**config.mk**
```make
export PLATFORM = ihp-sg13g2
export DESIGN_NAME = bresenham_circle_plotter
export DESIGN_NICKNAME = d
export VERILOG_FILES = /design/src/rtl/bresenham_circle_plotter.sv
export SDC_FILE = /design/constraint.sdc
export NUM_CORES = 1
export LEC_CHECK = 0
export ABC_CLOCK_PERIOD_IN_PS = 6600
export BUFFER_PORTS_ARGS = -buffer_cell sg13g2_buf_4
export CAP_MARGIN = 15
export CORE_MARGIN = 22
export CORE_UTILIZATION = 45
export CTS_CLUSTER_SIZE = 7
export DETAILED_ROUTE_END_ITERATION = 16
export PLACE_DENSITY = 0.64
export SLEW_MARGIN = 20
export SYNTH_ARGS = -nofsm -noshare
export SYNTH_HDL_FRONTEND = slang
export SYNTH_SLANG_ARGS = --single-unit
```
**constraint.sdc**
```tcl
create_clock -name clk -period 6.6 [get_ports clk]
set_clock_uncertainty 0.2 [all_clocks]
set_input_delay 0.66 -clock clk [delete_from_list [all_inputs] [get_ports clk]]
set_output_delay 0.66 -clock clk [all_outputs]
set_load 0.05 [all_outputs]
```
**src/rtl/bresenham_circle_plotter.sv**
```systemverilog
// Midpoint/Bresenham circle rasteriser: walks one octant and emits eight mirrored
// candidate pixels per step over a valid/ready stream, clipping off-screen points.
module bresenham_circle_plotter #(
  parameter int H_RES = 640,
  parameter int V_RES = 480
) (
  input  logic       clk,
  input  logic       rst,
  input  logic       start,
  input  logic [9:0] cx,
  input  logic [8:0] cy,
  input  logic [8:0] radius,
  output logic       idle,
  output logic       pix_valid,
  input  logic       pix_ready,
  output logic [9:0] pix_x,
  output logic [8:0] pix_y,
  output logic       done
);

  typedef enum logic [1:0] {IDLE, PLOT, STEP, DONE} state_t;

  localparam logic signed [11:0] H_LIM = 12'(H_RES);
  localparam logic signed [11:0] V_LIM = 12'(V_RES);

  state_t state_reg, state_next;
  logic [9:0]         cx_reg, cx_next;
  logic [8:0]         cy_reg, cy_next;
  logic signed [11:0] x_reg, x_next;
  logic signed [11:0] y_reg, y_next;
  logic signed [13:0] d_reg, d_next;
  logic [2:0]         oct_reg, oct_next;

  logic signed [11:0] cx_ext, cy_ext, a_off, b_off, cand_x, cand_y;
  logic signed [11:0] x_upd, y_upd;
  logic signed [13:0] x_ext, y_ext;
  logic               in_bounds;

  // oct[2] swaps the roles of x/y, oct[0] mirrors X, oct[1] mirrors Y.
  assign cx_ext    = {2'b00, cx_reg};
  assign cy_ext    = {3'b000, cy_reg};
  assign a_off     = oct_reg[2] ? y_reg : x_reg;
  assign b_off     = oct_reg[2] ? x_reg : y_reg;
  assign cand_x    = oct_reg[0] ? (cx_ext - a_off) : (cx_ext + a_off);
  assign cand_y    = oct_reg[1] ? (cy_ext - b_off) : (cy_ext + b_off);
  assign in_bounds = (cand_x >= 12'sd0) && (cand_x < H_LIM) &&
                     (cand_y >= 12'sd0) && (cand_y < V_LIM);

  assign x_ext = {{2{x_reg[11]}}, x_reg};
  assign y_ext = {{2{y_reg[11]}}, y_reg};

  always_ff @(posedge clk) begin
    if (!rst) begin
      state_reg <= IDLE;
      cx_reg    <= '0;
      cy_reg    <= '0;
      x_reg     <= '0;
      y_reg     <= '0;
      d_reg     <= '0;
      oct_reg   <= '0;
    end else begin
      state_reg <= state_next;
      cx_reg    <= cx_next;
      cy_reg    <= cy_next;
      x_reg     <= x_next;
      y_reg     <= y_next;
      d_reg     <= d_next;
      oct_reg   <= oct_next;
    end
  end

  always_comb begin
    state_next = state_reg;
    cx_next    = cx_reg;
    cy_next    = cy_reg;
    x_next     = x_reg;
    y_next     = y_reg;
    d_next     = d_reg;
    oct_next   = oct_reg;
    idle       = 1'b0;
    pix_valid  = 1'b0;
    pix_x      = '0;
    pix_y      = '0;
    done       = 1'b0;
    x_upd      = x_reg + 12'sd1;
    y_upd      = y_reg;

    case (state_reg)
      IDLE: begin
        idle = 1'b1;
        if (start) begin
          cx_next    = cx;
          cy_next    = cy;
          x_next     = '0;
          y_next     = {3'b000, radius};
          d_next     = 14'sd3 - $signed({4'b0000, radius, 1'b0});
          oct_next   = '0;
          state_next = PLOT;
        end
      end
      PLOT: begin
        // pix_valid depends only on registered state, never on pix_ready.
        if (in_bounds) begin
          pix_valid = 1'b1;
          pix_x     = cand_x[9:0];
          pix_y     = cand_y[8:0];
        end
        if (!in_bounds || pix_ready) begin
          oct_next = oct_reg + 3'd1;
          if (oct_reg == 3'd7)
            state_next = STEP;
        end
      end
      STEP: begin
        if (d_reg < 14'sd0) begin
          d_next = d_reg + (x_ext <<< 2) + 14'sd6;
        end else begin
          d_next = d_reg + ((x_ext - y_ext) <<< 2) + 14'sd10;
          y_upd  = y_reg - 12'sd1;
        end
        x_next     = x_upd;
        y_next     = y_upd;
        oct_next   = '0;
        state_next = (x_upd > y_upd) ? DONE : PLOT;
      end
      DONE: begin
        done       = 1'b1;
        state_next = IDLE;
      end
      default: state_next = IDLE;
    endcase
  end

endmodule

```
# [After elaboration in Yosys (flattened, before gate mapping)]
# Cells that the tools add are included.
[totals] regBits=62 latch_bits=0 ram_bits=0 romBits=0 input_bits=32 output_inout_bits=22 wordCells=74 mem_count=0
[op_classes] n_addsub=13 multipliers=0 n_div=0 n_lt_le_gt_ge=6 eq_ne=7 shift=0 mux=29 bitwise_logic=0 reduce_logical=12
[op_table] operator="$mux W12" n=8
[op_table] operator="$pmux W12 S2" n=2
[op_table] operator="$add A14 B14 Y14" n=2
[op_table] operator="$mux W14" n=2
[op_table] operator="$pmux W14 S2" n=1
[op_table] operator="$ge A12 B1 Y1 const B" n=2
[op_table] operator="$mux W10" n=2
[op_table] operator="$mux W9" n=2
[op_table] operator="$add A14 B4 Y14 const B" n=1
[op_table] operator="$add A14 B5 Y14 const B" n=1
[op_table] operator="$lt A14 B1 Y1 const B" n=1
[op_table] operator="$add A10 B12 Y12" n=1
[op_table] operator="$add A11 B12 Y12" n=1
[op_table] operator="$add A12 B2 Y12 const B" n=1
[op_table] operator="$gt A12 B12 Y1" n=1
[op_table] operator="$lt A12 B10 Y1 const B" n=1
[op_table] operator="$lt A12 B11 Y1 const B" n=1
[op_table] operator="$sub A10 B12 Y12" n=1
[op_table] operator="$sub A11 B12 Y12" n=1
[op_table] operator="$sub A12 B12 Y12" n=1
[op_table] operator="$sub A12 B2 Y12 const B" n=1
[op_table] operator="$sub A2 B10 Y11 const A" n=1
[op_table] operator="$pmux W3 S3" n=1
[op_table] operator="$mux W2" n=4
[op_table] operator="other kinds (16)" n=27

# [Longest topological paths before layout]
# Gate-level depths: netlist of the first run.
[logic_depth] word_depth=11 mapped_depth=21 depth_no_buf=15

# [Worst setup path before layout of the first run]
# OpenSTA, ideal clock, no wires.
[synth_path] kind="reg-to-output" start="register oct_reg[2]" end="output pix_x[0]" arrival_time_ns=2.542 t_required_ns=5.740 setup_slack_ns=3.198 path_stages_with_launch=19 n_path_buf=5 cell_sequence="dfrbpq_1 buf_8 buf_16 buf_8 mux2_2 or2_1 nor3_2 nor2_2 xnor2_1 nor4_2 nor3_1 nand4_1 mux2_1 a221oi_1 nor4_1 o21ai_1 buf_4 buf_1 nor2_1"
[synth_via] elab_chain_cells=9 elab_cells_between_ends=17 cone_classes="4 x add/sub; 4 x order compare; 6 x mux; 3 x reduce/logical"
[synth_lines] item="start: declaration" line="32" text="logic [2:0] oct_reg, oct_next;"
[synth_lines] item="start signal: assignment" line="68" text="oct_reg <= oct_next;"
[synth_lines] item="$mux W12" line="42" text="assign a_off = oct_reg[2] ? y_reg : x_reg;"
[synth_lines] item="$add A11 B12 Y12 or $sub A11 B12 Y12 (tied branches)" line="44" text="assign cand_x = oct_reg[0] ? (cx_ext - a_off) : (cx_ext + a_off);"
[synth_lines] item="$mux W12" line="44"
[synth_lines] item="$ge A12 B1 Y1 or $lt A12 B11 Y1 (tied branches)" line="46" text="assign in_bounds = (cand_x >= 12'sd0) && (cand_x < H_LIM) &&"
[synth_lines] item="$logic_and A1 B1 Y1 (2 in a row)" line="46"
[synth_lines] item="$logic_and A1 B1 Y1" line="47" text="(cand_y >= 12'sd0) && (cand_y < V_LIM);"
[synth_lines] item="$mux W10 *" line="103" text="if (in_bounds) begin"
[synth_lines] item="$mux W10 *" line="88" text="case (state_reg)"
[synth_lines] item="end: declaration" line="16" text="output logic [9:0] pix_x,"
# Mark *: on every way between the ends. The rest lies on a longest branch, timed or not.

# [Worst setup path in the final report of the first run]
[layout_path] start="register oct_reg[2]" end="output pix_y[4]"
[layout_via] elab_chain_cells=9 elab_cells_between_ends=17 cone_classes="4 x add/sub; 4 x order compare; 6 x mux; 3 x reduce/logical"
[layout_lines] item="$mux W12" line="42"
[layout_lines] item="$add A11 B12 Y12 or $sub A11 B12 Y12 (tied branches)" line="44"
[layout_lines] item="$mux W12" line="44"
[layout_lines] item="$ge A12 B1 Y1 or $lt A12 B11 Y1 (tied branches)" line="46"
[layout_lines] item="$logic_and A1 B1 Y1 (2 in a row)" line="46"
[layout_lines] item="$logic_and A1 B1 Y1" line="47"
[layout_lines] item="$mux W9 *" line="103"
[layout_lines] item="$mux W9 *" line="88"
[layout_lines] item="end: declaration" line="17" text="output logic [8:0] pix_y,"
# Marked as above.

==> results.ini, run 1 <==
[worst_setup_path]
worstSetupEndpointType=primary output
path_max_fanout=8
cp_data_required_time_ps=5740
crit_type=reg2out
start_kind=register
arrival_ps=3620

[yosys]
syn-cell-area_sq_um=15680
synth_warnings=1
synth-seq-cells=61
ys_seq_area_frac=0.1906
syn_area_per_cell_sq_um=11.67
synth_cell_types=41
synthCells=1343
synth_ff_type=dfrbpq_1

[floorplanning]
initial_core_util=0.4545
n_tap_cell=0
die_area_sq_um=53200
io_pins=54
fp.dieH_um=230.7
die_width_um=230.7
core_area_sq_um=34500
rows=49

[grt]
grt_pass1_wl_um=57570
antenna_found_initial=0
grt.overflow.total=0
grt_pass1_vias=9011
grt.total_usage=0.09001
grt_max_degree=17

[drt]
drt-pass1-iter-count=4
wl_per_cell_um=25.18
num_vias=9460
route.detailed.drc=0
avgViaCountPerCell=6.556
drt_iter0_drc=593
drt-total-wl_um=36330
ant_nets=0

[place]
gp_congestion=0.5240
post-place-ws_ps=2446
place_area_sq_um=16400
portBuffers=53
hpwl_um=29170

[timing]
setup_viol=0
tns_ps=0
hold_violations=0
max_clock_freq_ghz=0.2232
finalCritPeriodShare=0.6790
finalWorstSetupSlack_ps=2119
drv_slew=0
rsz0062_at_grt=false
tightest_slew_ps=483.8
relSlewSlack=0.8071
drv_fanout=1
fin_hold_ws_ps=108.8
min_period_ps=4481

[layout]
mostFrequentLayoutCells=152 x nor2_1, 142 x o21ai_1, 126 x nand2_1, 116 x xnor2_1, 104 x a21oi_1
num-nets-final=1474
final_common_cell=nor2_1
drive_above_1_share=0.06237
multiInputGateArea_sq_um=11210
fin_util=0.4976
diodes=0
area_delta_synth_final_pct=9.478
largest_reg_flops=13
ff_latch_area_sq_um=2988
final_area_sq_um=17160
fillers=2172

[clock_network]
ctsResizeCount=0
cts.sinks=61
clk_path_buf_depth=2
cts_root_buf=buf_8
cts_tree=done
worstSkewPairLatency_ps=300
cts_setup_buffers=0
cts_buffers=17
clk_pin_slew_ps=30
htree_levels=4
holdBufCountCts=0

[job]
cap_viol_max_count=0

[pwr]
vdd_drop_max_v=0.002071
power_density_nw_per_um2=102.9
power_leakage_nw=1146

[run_status]
violations=fanout limit
status=finished, violations left

[hold_path]
worstHoldPathType=reg2reg

## metal layers
layer   up-vias  track usage  wire [um]
Metal1     4789            -          -
Metal2     4334       0.2264      18290
Metal3      335       0.1400      15970
Metal4        2     0.003432       2038
Metal5        -            0         32
## logic make-up (layout without fill, tap and decap cells)
logic type / Yosys count / count (layout) / share of synthesized area
AO/OA/AOI/OAI: 343 / 343 / 0.2219
buffers and inverters: 180 / 220 / 0.09363
multiplexers: 34 / 34 / 0.03947
other: 1 / 61 / 0.0004629
AND/OR/NAND/NOR: 587 / 587 / 0.3271
XOR/XNOR: 137 / 137 / 0.1268
flip-flops: 61 / 61 / 0.1906
## through the flow
step,cells,power (mW)
final,1443,1.767
after global routing,1443,1.872
after CTS,1443,1.775
after detailed placement,1423,1.246
after global placement,1423,1.240
after floorplan,1403,1.100
## Yosys cell counts, types with 15 or more instances
cell	n	area (sq um)
nor3_1	54	489.9
nor2b_1	31	281.2
dfrbpq_1	61	2988
buf_2	24	217.7
a21oi_1	104	943.5
nand2_1	126	914.5
nand3b_1	15	190.5
mux2_1	33	598.8
nand2b_1	31	281.2
buf_1	92	667.7
inv_1	46	250.4
a22oi_1	30	325.5
xnor2_1	116	1684
o21ai_1	142	1288
and2_1	27	244.9
nor4_1	19	206.8
nor2_1	152	1103
a21o_1	28	355.6
a221oi_1	36	522.5
nand3_1	60	544.3
xor2_1	21	304.8
or2_1	17	154.2
## layout make-up
class,instances,area share
multi-input cells,1101,0.6534
repair buffers,152,0.08668
tie cells,61,0.02579
clock buffers,17,0.04366
clock inverters,3,0.0009514
inverters,48,0.01543
flip-flops and latches,61,0.1741
## worst paths after layout
path	from	to	slack, ps	depth (start not counted)
max	oct_reg[2]$_SDFFE_PN0P_	pix_y[4]	2120	17
min	cy_reg[3]$_SDFFE_PN0P_	cy_reg[3]$_SDFFE_PN0P_	110	2
max reg2reg	oct_reg[2]$_SDFFE_PN0P_	oct_reg[2]$_SDFFE_PN0P_	2970	17
min reg2reg	cy_reg[3]$_SDFFE_PN0P_	cy_reg[3]$_SDFFE_PN0P_	110	2
## power by group
group	total (mW)	internal, mW	switching, mW
registers	0.563	0.537	0.0261
logic	0.684	0.278	0.405
clock network	0.520	0.364	0.155
total	1.77	1.18	0.587
## critical path: stages, from the launching register on
cell and delay [ps]:
dfrbpq_1 210, buf_1 160, buf_1 210, mux2_1 220
nand2_1 100, nand2_2 100, or4_1 230, and4_1 140
and3_1 100, a221oi_1 300, o21ai_1 190, a221oi_1 190
nand4_1 220, nor4_1 210, o21ai_1 300, buf_1 200
nor2_1 100, buf_4 150
Note: power is estimated with default switching activity, not from simulation.
==> inputs of run 2 (changes only) <==
--- a/config.mk
+++ b/config.mk
@@ -5,14 +5,14 @@
 export SDC_FILE = /design/constraint.sdc
 export NUM_CORES = 1
 export LEC_CHECK = 0
-export ABC_CLOCK_PERIOD_IN_PS = 6600
+export ABC_CLOCK_PERIOD_IN_PS = 3740
 export BUFFER_PORTS_ARGS = -buffer_cell sg13g2_buf_4
 export CAP_MARGIN = 15
 export CORE_MARGIN = 22
 export CORE_UTILIZATION = 45
 export CTS_CLUSTER_SIZE = 7
 export DETAILED_ROUTE_END_ITERATION = 16
-export PLACE_DENSITY = 0.64
+export PLACE_DENSITY = 0.67
 export SLEW_MARGIN = 20
 export SYNTH_ARGS = -nofsm -noshare
 export SYNTH_HDL_FRONTEND = slang
==> constraint.sdc (replaced) <==
create_clock -name clk -period 3.74 [get_ports clk]
set_clock_uncertainty 0.2 [all_clocks]
set_input_delay 0.374 -clock clk [delete_from_list [all_inputs] [get_ports clk]]
set_output_delay 0.374 -clock clk [all_outputs]
set_load 0.05 [all_outputs]
==> results.ini, run 2 (synthesis gave the netlist of run 1 again) <==
[worst_setup_path]
timing.critical_path.max_delay_family=simple AND/OR/NAND/NOR gates
cp_slowest_cell=dfrbpq_1
rr_startpoint=x_reg[1]$_SDFFE_PN0P_
cp_data_required_time_ps=3170  ; -2570 ps
path_max_fanout=8  ; unchanged
crit_type=reg2out
start_kind=register
arrival_ps=2990  ; -630 ps
crit_start=y_reg[1]$_SDFFE_PN0P_
cp_common_cell=buf_2
worstSetupEndpointType=primary output
path_buf_inv=7  ; +3
crit_chain=or2_1, a22oi_1, buf_2, nand2_2, or4_1, and4_2, and3_1, a221oi_1, buf_2, buf_1, buf_1, nor2_2, mux2_1, nand4_1, nor4_2, o21ai_1, buf_4, buf_2, nor2_1, buf_4
cpPeakStageDelay_ps=250  ; -50 ps

[pwr]
power_leakage_nw=1127  ; -1.7%
totalPowerFinal_mw=3.154  ; +79%
power_density_nw_per_um2=178.8  ; +74%
vdd_drop_max_v=0.003022  ; +46%

[layout]
largest_reg_flops=13  ; unchanged
diodes=0  ; unchanged
ff_latch_area_sq_um=2994  ; +0.18%
multiInputGateArea_sq_um=11290  ; +0.70%
num-nets-final=1516  ; +2.8%
final_area_sq_um=17640  ; +2.8%
final_common_cell=nor2_1
area_delta_synth_final_pct=12.53
drive_above_1_share=0.08687  ; +0.02450
fillers=2149  ; -1.1%
fin_util=0.5115  ; +0.01389
mostFrequentLayoutCells=150 x nor2_1, 142 x o21ai_1, 124 x nand2_1, 116 x xnor2_1, 116 x buf_1

[floorplanning]
io_pins=54  ; unchanged
die_width_um=230.7  ; unchanged
fp.dieH_um=230.7  ; unchanged
die_area_sq_um=53200  ; unchanged
rows=49  ; unchanged
n_tap_cell=0  ; unchanged
initial_core_util=0.4545  ; unchanged
core_area_sq_um=34500  ; unchanged

[grt]
grt_pass1_vias=9174  ; +1.8%
grt.overflow.total=0  ; unchanged
antenna_found_initial=0  ; unchanged
grt_pass1_wl_um=57120  ; -0.78%
grt_max_degree=17  ; unchanged
grt.total_usage=0.08834  ; -0.001667

[timing]
setup_viol=0  ; unchanged
relSlewSlack=0.8005  ; -0.006546
hold_violations=0  ; unchanged
drv_slew=0  ; unchanged
drv_fanout=1  ; unchanged
tightest_slew_ps=500.2  ; +16.41 ps
min_period_ps=3563
max_clock_freq_ghz=0.2806
finalCritPeriodShare=0.9527

[run_status]
status=finished, violations left
violations=fanout limit

[drt]
ant_nets=0  ; unchanged
num_vias=9547  ; +0.92%
drt_iter0_drc=521  ; -12%
avgViaCountPerCell=6.429  ; -1.9%
drt-pass1-iter-count=5  ; +1
route.detailed.drc=0  ; unchanged
wl_per_cell_um=24.10  ; -4.3%
drt-total-wl_um=35800  ; -1.5%

[clock_network]
clk_pin_slew_ps=30  ; about the same
cts_root_buf=buf_8
clk_path_buf_depth=2  ; unchanged
cts_buffers=17  ; unchanged
cts_tree=done
htree_levels=4  ; unchanged
worstSkewPairLatency_ps=300  ; about the same
cts.sinks=61  ; unchanged

[hold_path]
worstHoldPathType=in2reg
hp-start=cy[7]

[place]
place_area_sq_um=16480  ; +0.51%
hpwl_um=28480  ; -2.4%
portBuffers=53  ; unchanged
gp_congestion=0.5398  ; +3.0%

[job]
cap_viol_max_count=0  ; unchanged

[run 2: cell count changes in the layout (fill, tap and decap cells not counted), sizes merged]
cell,before,now
dlygate4sd3,0,4
buf,169,207
[run 2: area by class of cell]
class / instances / share of cell area
clock inverters: 3 / 0.0009255
repair buffers: 194 / 0.1067
tie cells: 61 / 0.02509
inverters: 48 / 0.01501
multi-input cells: 1101 / 0.6401
flip-flops and latches: 61 / 0.1697
clock buffers: 17 / 0.04247
[run 2: stage by stage]
stage                     setup TNS (ps)  instances  worst slack (ps)  hold WS, ps
after floorplan                        0       1403             624.3        77.74
after global placement                 0       1434             276.8        95.33
after detailed placement               0       1434             137.5        100.8
after CTS                              0       1462             3.977        2.508
after global routing              -212.7       1485            -33.15        12.16
final                                  0       1485             176.7        53.31
[run 2: worst register-to-register path: stages, from the launching register on]
cell      delay [ps]
dfrbpq_2         230
buf_1            140
nand2b_1         130
a221oi_1         440
nor2_1           200
mux2_1           170
a221oi_1         180
a221oi_1         120
or3_1            200
o21ai_1          170
a22oi_1          170
o21ai_1          180
a21o_1           210
nand2_1           80
a221oi_1         180
xnor2_1          110
a221oi_1         150
[run 2: repair_timing]
item / in CTS / in global routing
setup buffers: 8 / 19
pin swaps: 4 / 15
hold endpoints to repair: 0 / 4
gates cloned: 0 / 0
endpoints found under the setup margin: 20 / 21
resized for setup: 0 / 29
hold buffers: 0 / 4
[run 2: routing by layer]
metal | GRT usage | wire length (um) | part of all wire | vias up
Metal5 | 0 | 111 | 0.0031 | -
Metal3 | 0.1421 | 16090 | 0.45 | 297
Metal2 | 0.2194 | 18080 | 0.51 | 4360
Metal4 | 0.0001634 | 1513 | 0.042 | 12
Metal1 | - | - | - | 4878
[run 2: final timing paths]
kind                                  to  slack (ps)  cells past startpoint
hold reg to reg   cy_reg[3]$_SDFFE_PN0P_         110                      2
setup / recovery                pix_x[1]         180                     20
setup reg to reg  d_reg[13]$_SDFFE_PN0P_         340                     16
hold / removal    cy_reg[7]$_SDFFE_PN0P_          50                      3
[run 2: where the power goes]
part | switching [mW] | internal, mW | total [mW]
registers | 0.0495 | 0.947 | 0.997
logic | 0.725 | 0.520 | 1.25
clock network | 0.269 | 0.642 | 0.912
total | 1.04 | 2.11 | 3.15
==> inputs of run 3 (changes only) <==
--- a/config.mk
+++ b/config.mk
@@ -8,7 +8,7 @@
 export ABC_CLOCK_PERIOD_IN_PS = 3740
 export BUFFER_PORTS_ARGS = -buffer_cell sg13g2_buf_4
 export CAP_MARGIN = 15
-export CORE_MARGIN = 22
+export CORE_MARGIN = 20
 export CORE_UTILIZATION = 45
 export CTS_CLUSTER_SIZE = 7
 export DETAILED_ROUTE_END_ITERATION = 16
==> results.ini, run 3 (synthesis gave the netlist of run 1 again) <==
[layout]
final_common_cell=nor2_1
num-nets-final=1516  ; unchanged
largest_reg_flops=13  ; unchanged
multiInputGateArea_sq_um=11290  ; about the same
mostFrequentLayoutCells=148 x nor2_1, 142 x o21ai_1, 124 x nand2_1, 120 x buf_1, 116 x xnor2_1
fillers=2054  ; -4.4%
fin_util=0.5246  ; +0.01313
ff_latch_area_sq_um=2990  ; -0.12%
drive_above_1_share=0.08485  ; -0.002020
diodes=0  ; unchanged
area_delta_synth_final_pct=13.07
stdcell_count=1485  ; unchanged

[pwr]
clockPowerShare=0.289  ; about the same
power_density_nw_per_um2=179.6  ; +0.46%
totalPowerFinal_mw=3.184  ; +0.93%
p_seq_frac=0.313  ; -0.003
p_comb_frac=0.399  ; +0.004
p_int_mw=2.124  ; +0.71%
vdd_drop_max_v=0.005281  ; +75%
p_sw_frac=0.3326  ; +0.001477
netSwitchingPower_mw=1.059  ; +1.4%
power_leakage_nw=1086  ; -3.6%

[place]
dp.cells=1435  ; +0.070%
portBuffers=53  ; unchanged
hpwl_um=28830  ; +1.2%
gp_congestion=0.5031  ; -6.8%

[clock_network]
cts_tree=done
clk_pin_slew_ps=30  ; about the same
holdBufCountCts=0  ; unchanged
worstSkewPairLatency_ps=300  ; about the same
cts.sinks=61  ; unchanged
clk_path_buf_depth=2  ; unchanged
cts_root_buf=buf_8
cts_buffers=17  ; unchanged
htree_levels=4  ; unchanged

[grt]
grt_max_degree=17  ; unchanged
antenna_found_initial=0  ; unchanged
grt.overflow.total=0  ; unchanged
grt_pass1_vias=8995  ; -2.0%
grt_pass1_wl_um=56860  ; -0.47%
grt.total_usage=0.09293  ; +0.004593

[floorplanning]
io_pins=54  ; unchanged
die_width_um=226.7  ; -1.7%
core_area_sq_um=33790  ; -2.0%
fp.dieH_um=226.7  ; -1.7%
die_area_sq_um=51370  ; -3.4%
n_tap_cell=0  ; unchanged
rows=48  ; -2.0%
initial_core_util=0.4640  ; +0.009469

[drt]
route.detailed.drc=0  ; unchanged
wl_per_cell_um=24.50  ; +1.6%
drt_iter0_drc=604  ; +16%
drt-pass1-iter-count=4  ; -1
avgViaCountPerCell=6.426  ; about the same
drt-total-wl_um=36380  ; +1.6%
num_vias=9542  ; -0.052%
ant_nets=0  ; unchanged

[worst_setup_path]
start_kind=register
cpPeakStageDelay_ps=220  ; -30 ps
cp_data_required_time_ps=3170  ; about the same
crit_start=y_reg[1]$_SDFFE_PN0P_
cp_slowest_cell=dfrbpq_1
worstSetupEndpointType=primary output
path_buf_inv=6  ; -1
crit_chain=buf_1, nor4_2, a21o_1, a21oi_1, xnor2_1, a22oi_1, buf_4, nand3_1, a21o_1, nand4_1, buf_4, a21o_1, a221oi_1, nor4_2, o21ai_1, buf_4, buf_2, nor2_1, buf_8
arrival_ps=3000  ; about the same
crit_type=reg2out
rr_startpoint=x_reg[1]$_SDFFE_PN0P_
rrSetupSlack_ps=360  ; +20 ps
timing.critical_path.max_delay_family=compound AO/OA/AOI/OAI gates
path_max_fanout=8  ; unchanged

[run_status]
status=finished, violations left
violations=fanout limit

[timing]
fin_hold_ws_ps=46.21  ; -7.103 ps
rsz0062_at_grt=true
finalCritPeriodShare=0.9567  ; +0.003936
tightest_slew_ps=591.3  ; +91.11 ps
setup_viol=0  ; unchanged
min_period_ps=3578  ; +14.72 ps
drv_slew=0  ; unchanged
hold_violations=0  ; unchanged
max_clock_freq_ghz=0.2795  ; -0.41%
relSlewSlack=0.7642  ; -0.03633
drv_fanout=1  ; unchanged

[hold_path]
worstHoldPathType=in2reg
hp-start=cx[8]

[job]
cap_viol_max_count=0  ; unchanged

## run 3: changes by cell type in the layout (fill, tap and decap cells not counted), moves of 2 or more
cell           change
buf_2              -2
buf_1              +4
nor2_1             -2
dlygate4sd3_1      -4
nor3_1             +2
buf_4             -11
nor3_2             -2
nor2_2             +2
dfrbpq_2           -2
buf_8             +13
dfrbpq_1           +2
## run 3: stage by stage
step / setup slack, ps / TNS [ps] / instance area [sq um]
floorplan: 624.3 / 0 / 16110
global placement: 295.9 / 0 / 16490
detailed placement: 197.3 / 0 / 16490
CTS: 25.34 / 0 / 17310
global route: -88.90 / -841.4 / 17730
finish: 162.0 / 0 / 17730
## run 3: path summary, 6_finish.rpt
kind,cells after the start,endpoint
setup reg to reg,16,d_reg[13]$_SDFFE_PN0P_
setup / recovery,19,pix_x[1]
hold / removal,3,cx_reg[8]$_SDFFE_PN0P_
hold reg to reg,2,cy_reg[3]$_SDFFE_PN0P_
## run 3: cell type report
class                           count  area share
Clock buffer                       17     0.04227
Inverter                           48     0.01494
Tie cell                           61     0.02497
Multi-Input combinational cell   1101      0.6367
Sequential cell                    61      0.1687
Clock inverter                      3   0.0009212
Timing Repair Buffer              194      0.1115
## run 3: power groups by stage
stage / Clock, mW / Sequential, mW / Combinational (mW)
2_1_floorplan: 0 / 0.966 / 0.974
3_3_place_gp: 0 / 1.00 / 1.18
3_5_place_dp: 0 / 1.00 / 1.19
4_1_cts: 0.929 / 0.995 / 1.21
5_1_grt: 0.960 / 1.00 / 1.39
6_report: 0.919 / 0.996 / 1.27
## run 3: per-layer routing
layer	track usage	routed length (um)
Metal5	0	0
Metal2	0.2289	18410
Metal4	0.0005140	1674
Metal3	0.1508	16290
## run 3: timing repair
action,CTS,global route
setup buffers,6,25
endpoints found under the setup margin,19,20
resized for setup,2,40
pin swaps,2,19
## run 3: worst reg2reg max path, stage by stage (launching register included)
cell and delay, ps:
dfrbpq_1 270, buf_1 190, nor2b_1 70, a221oi_1 320, or3_1 230, o21ai_1 60
a221oi_1 220, a221oi_1 120, or3_1 200, o21ai_1 160, a22oi_1 160, o21ai_1 180
a21o_1 210, nand2_1 80, a221oi_1 210, xnor2_1 120, a221oi_1 200
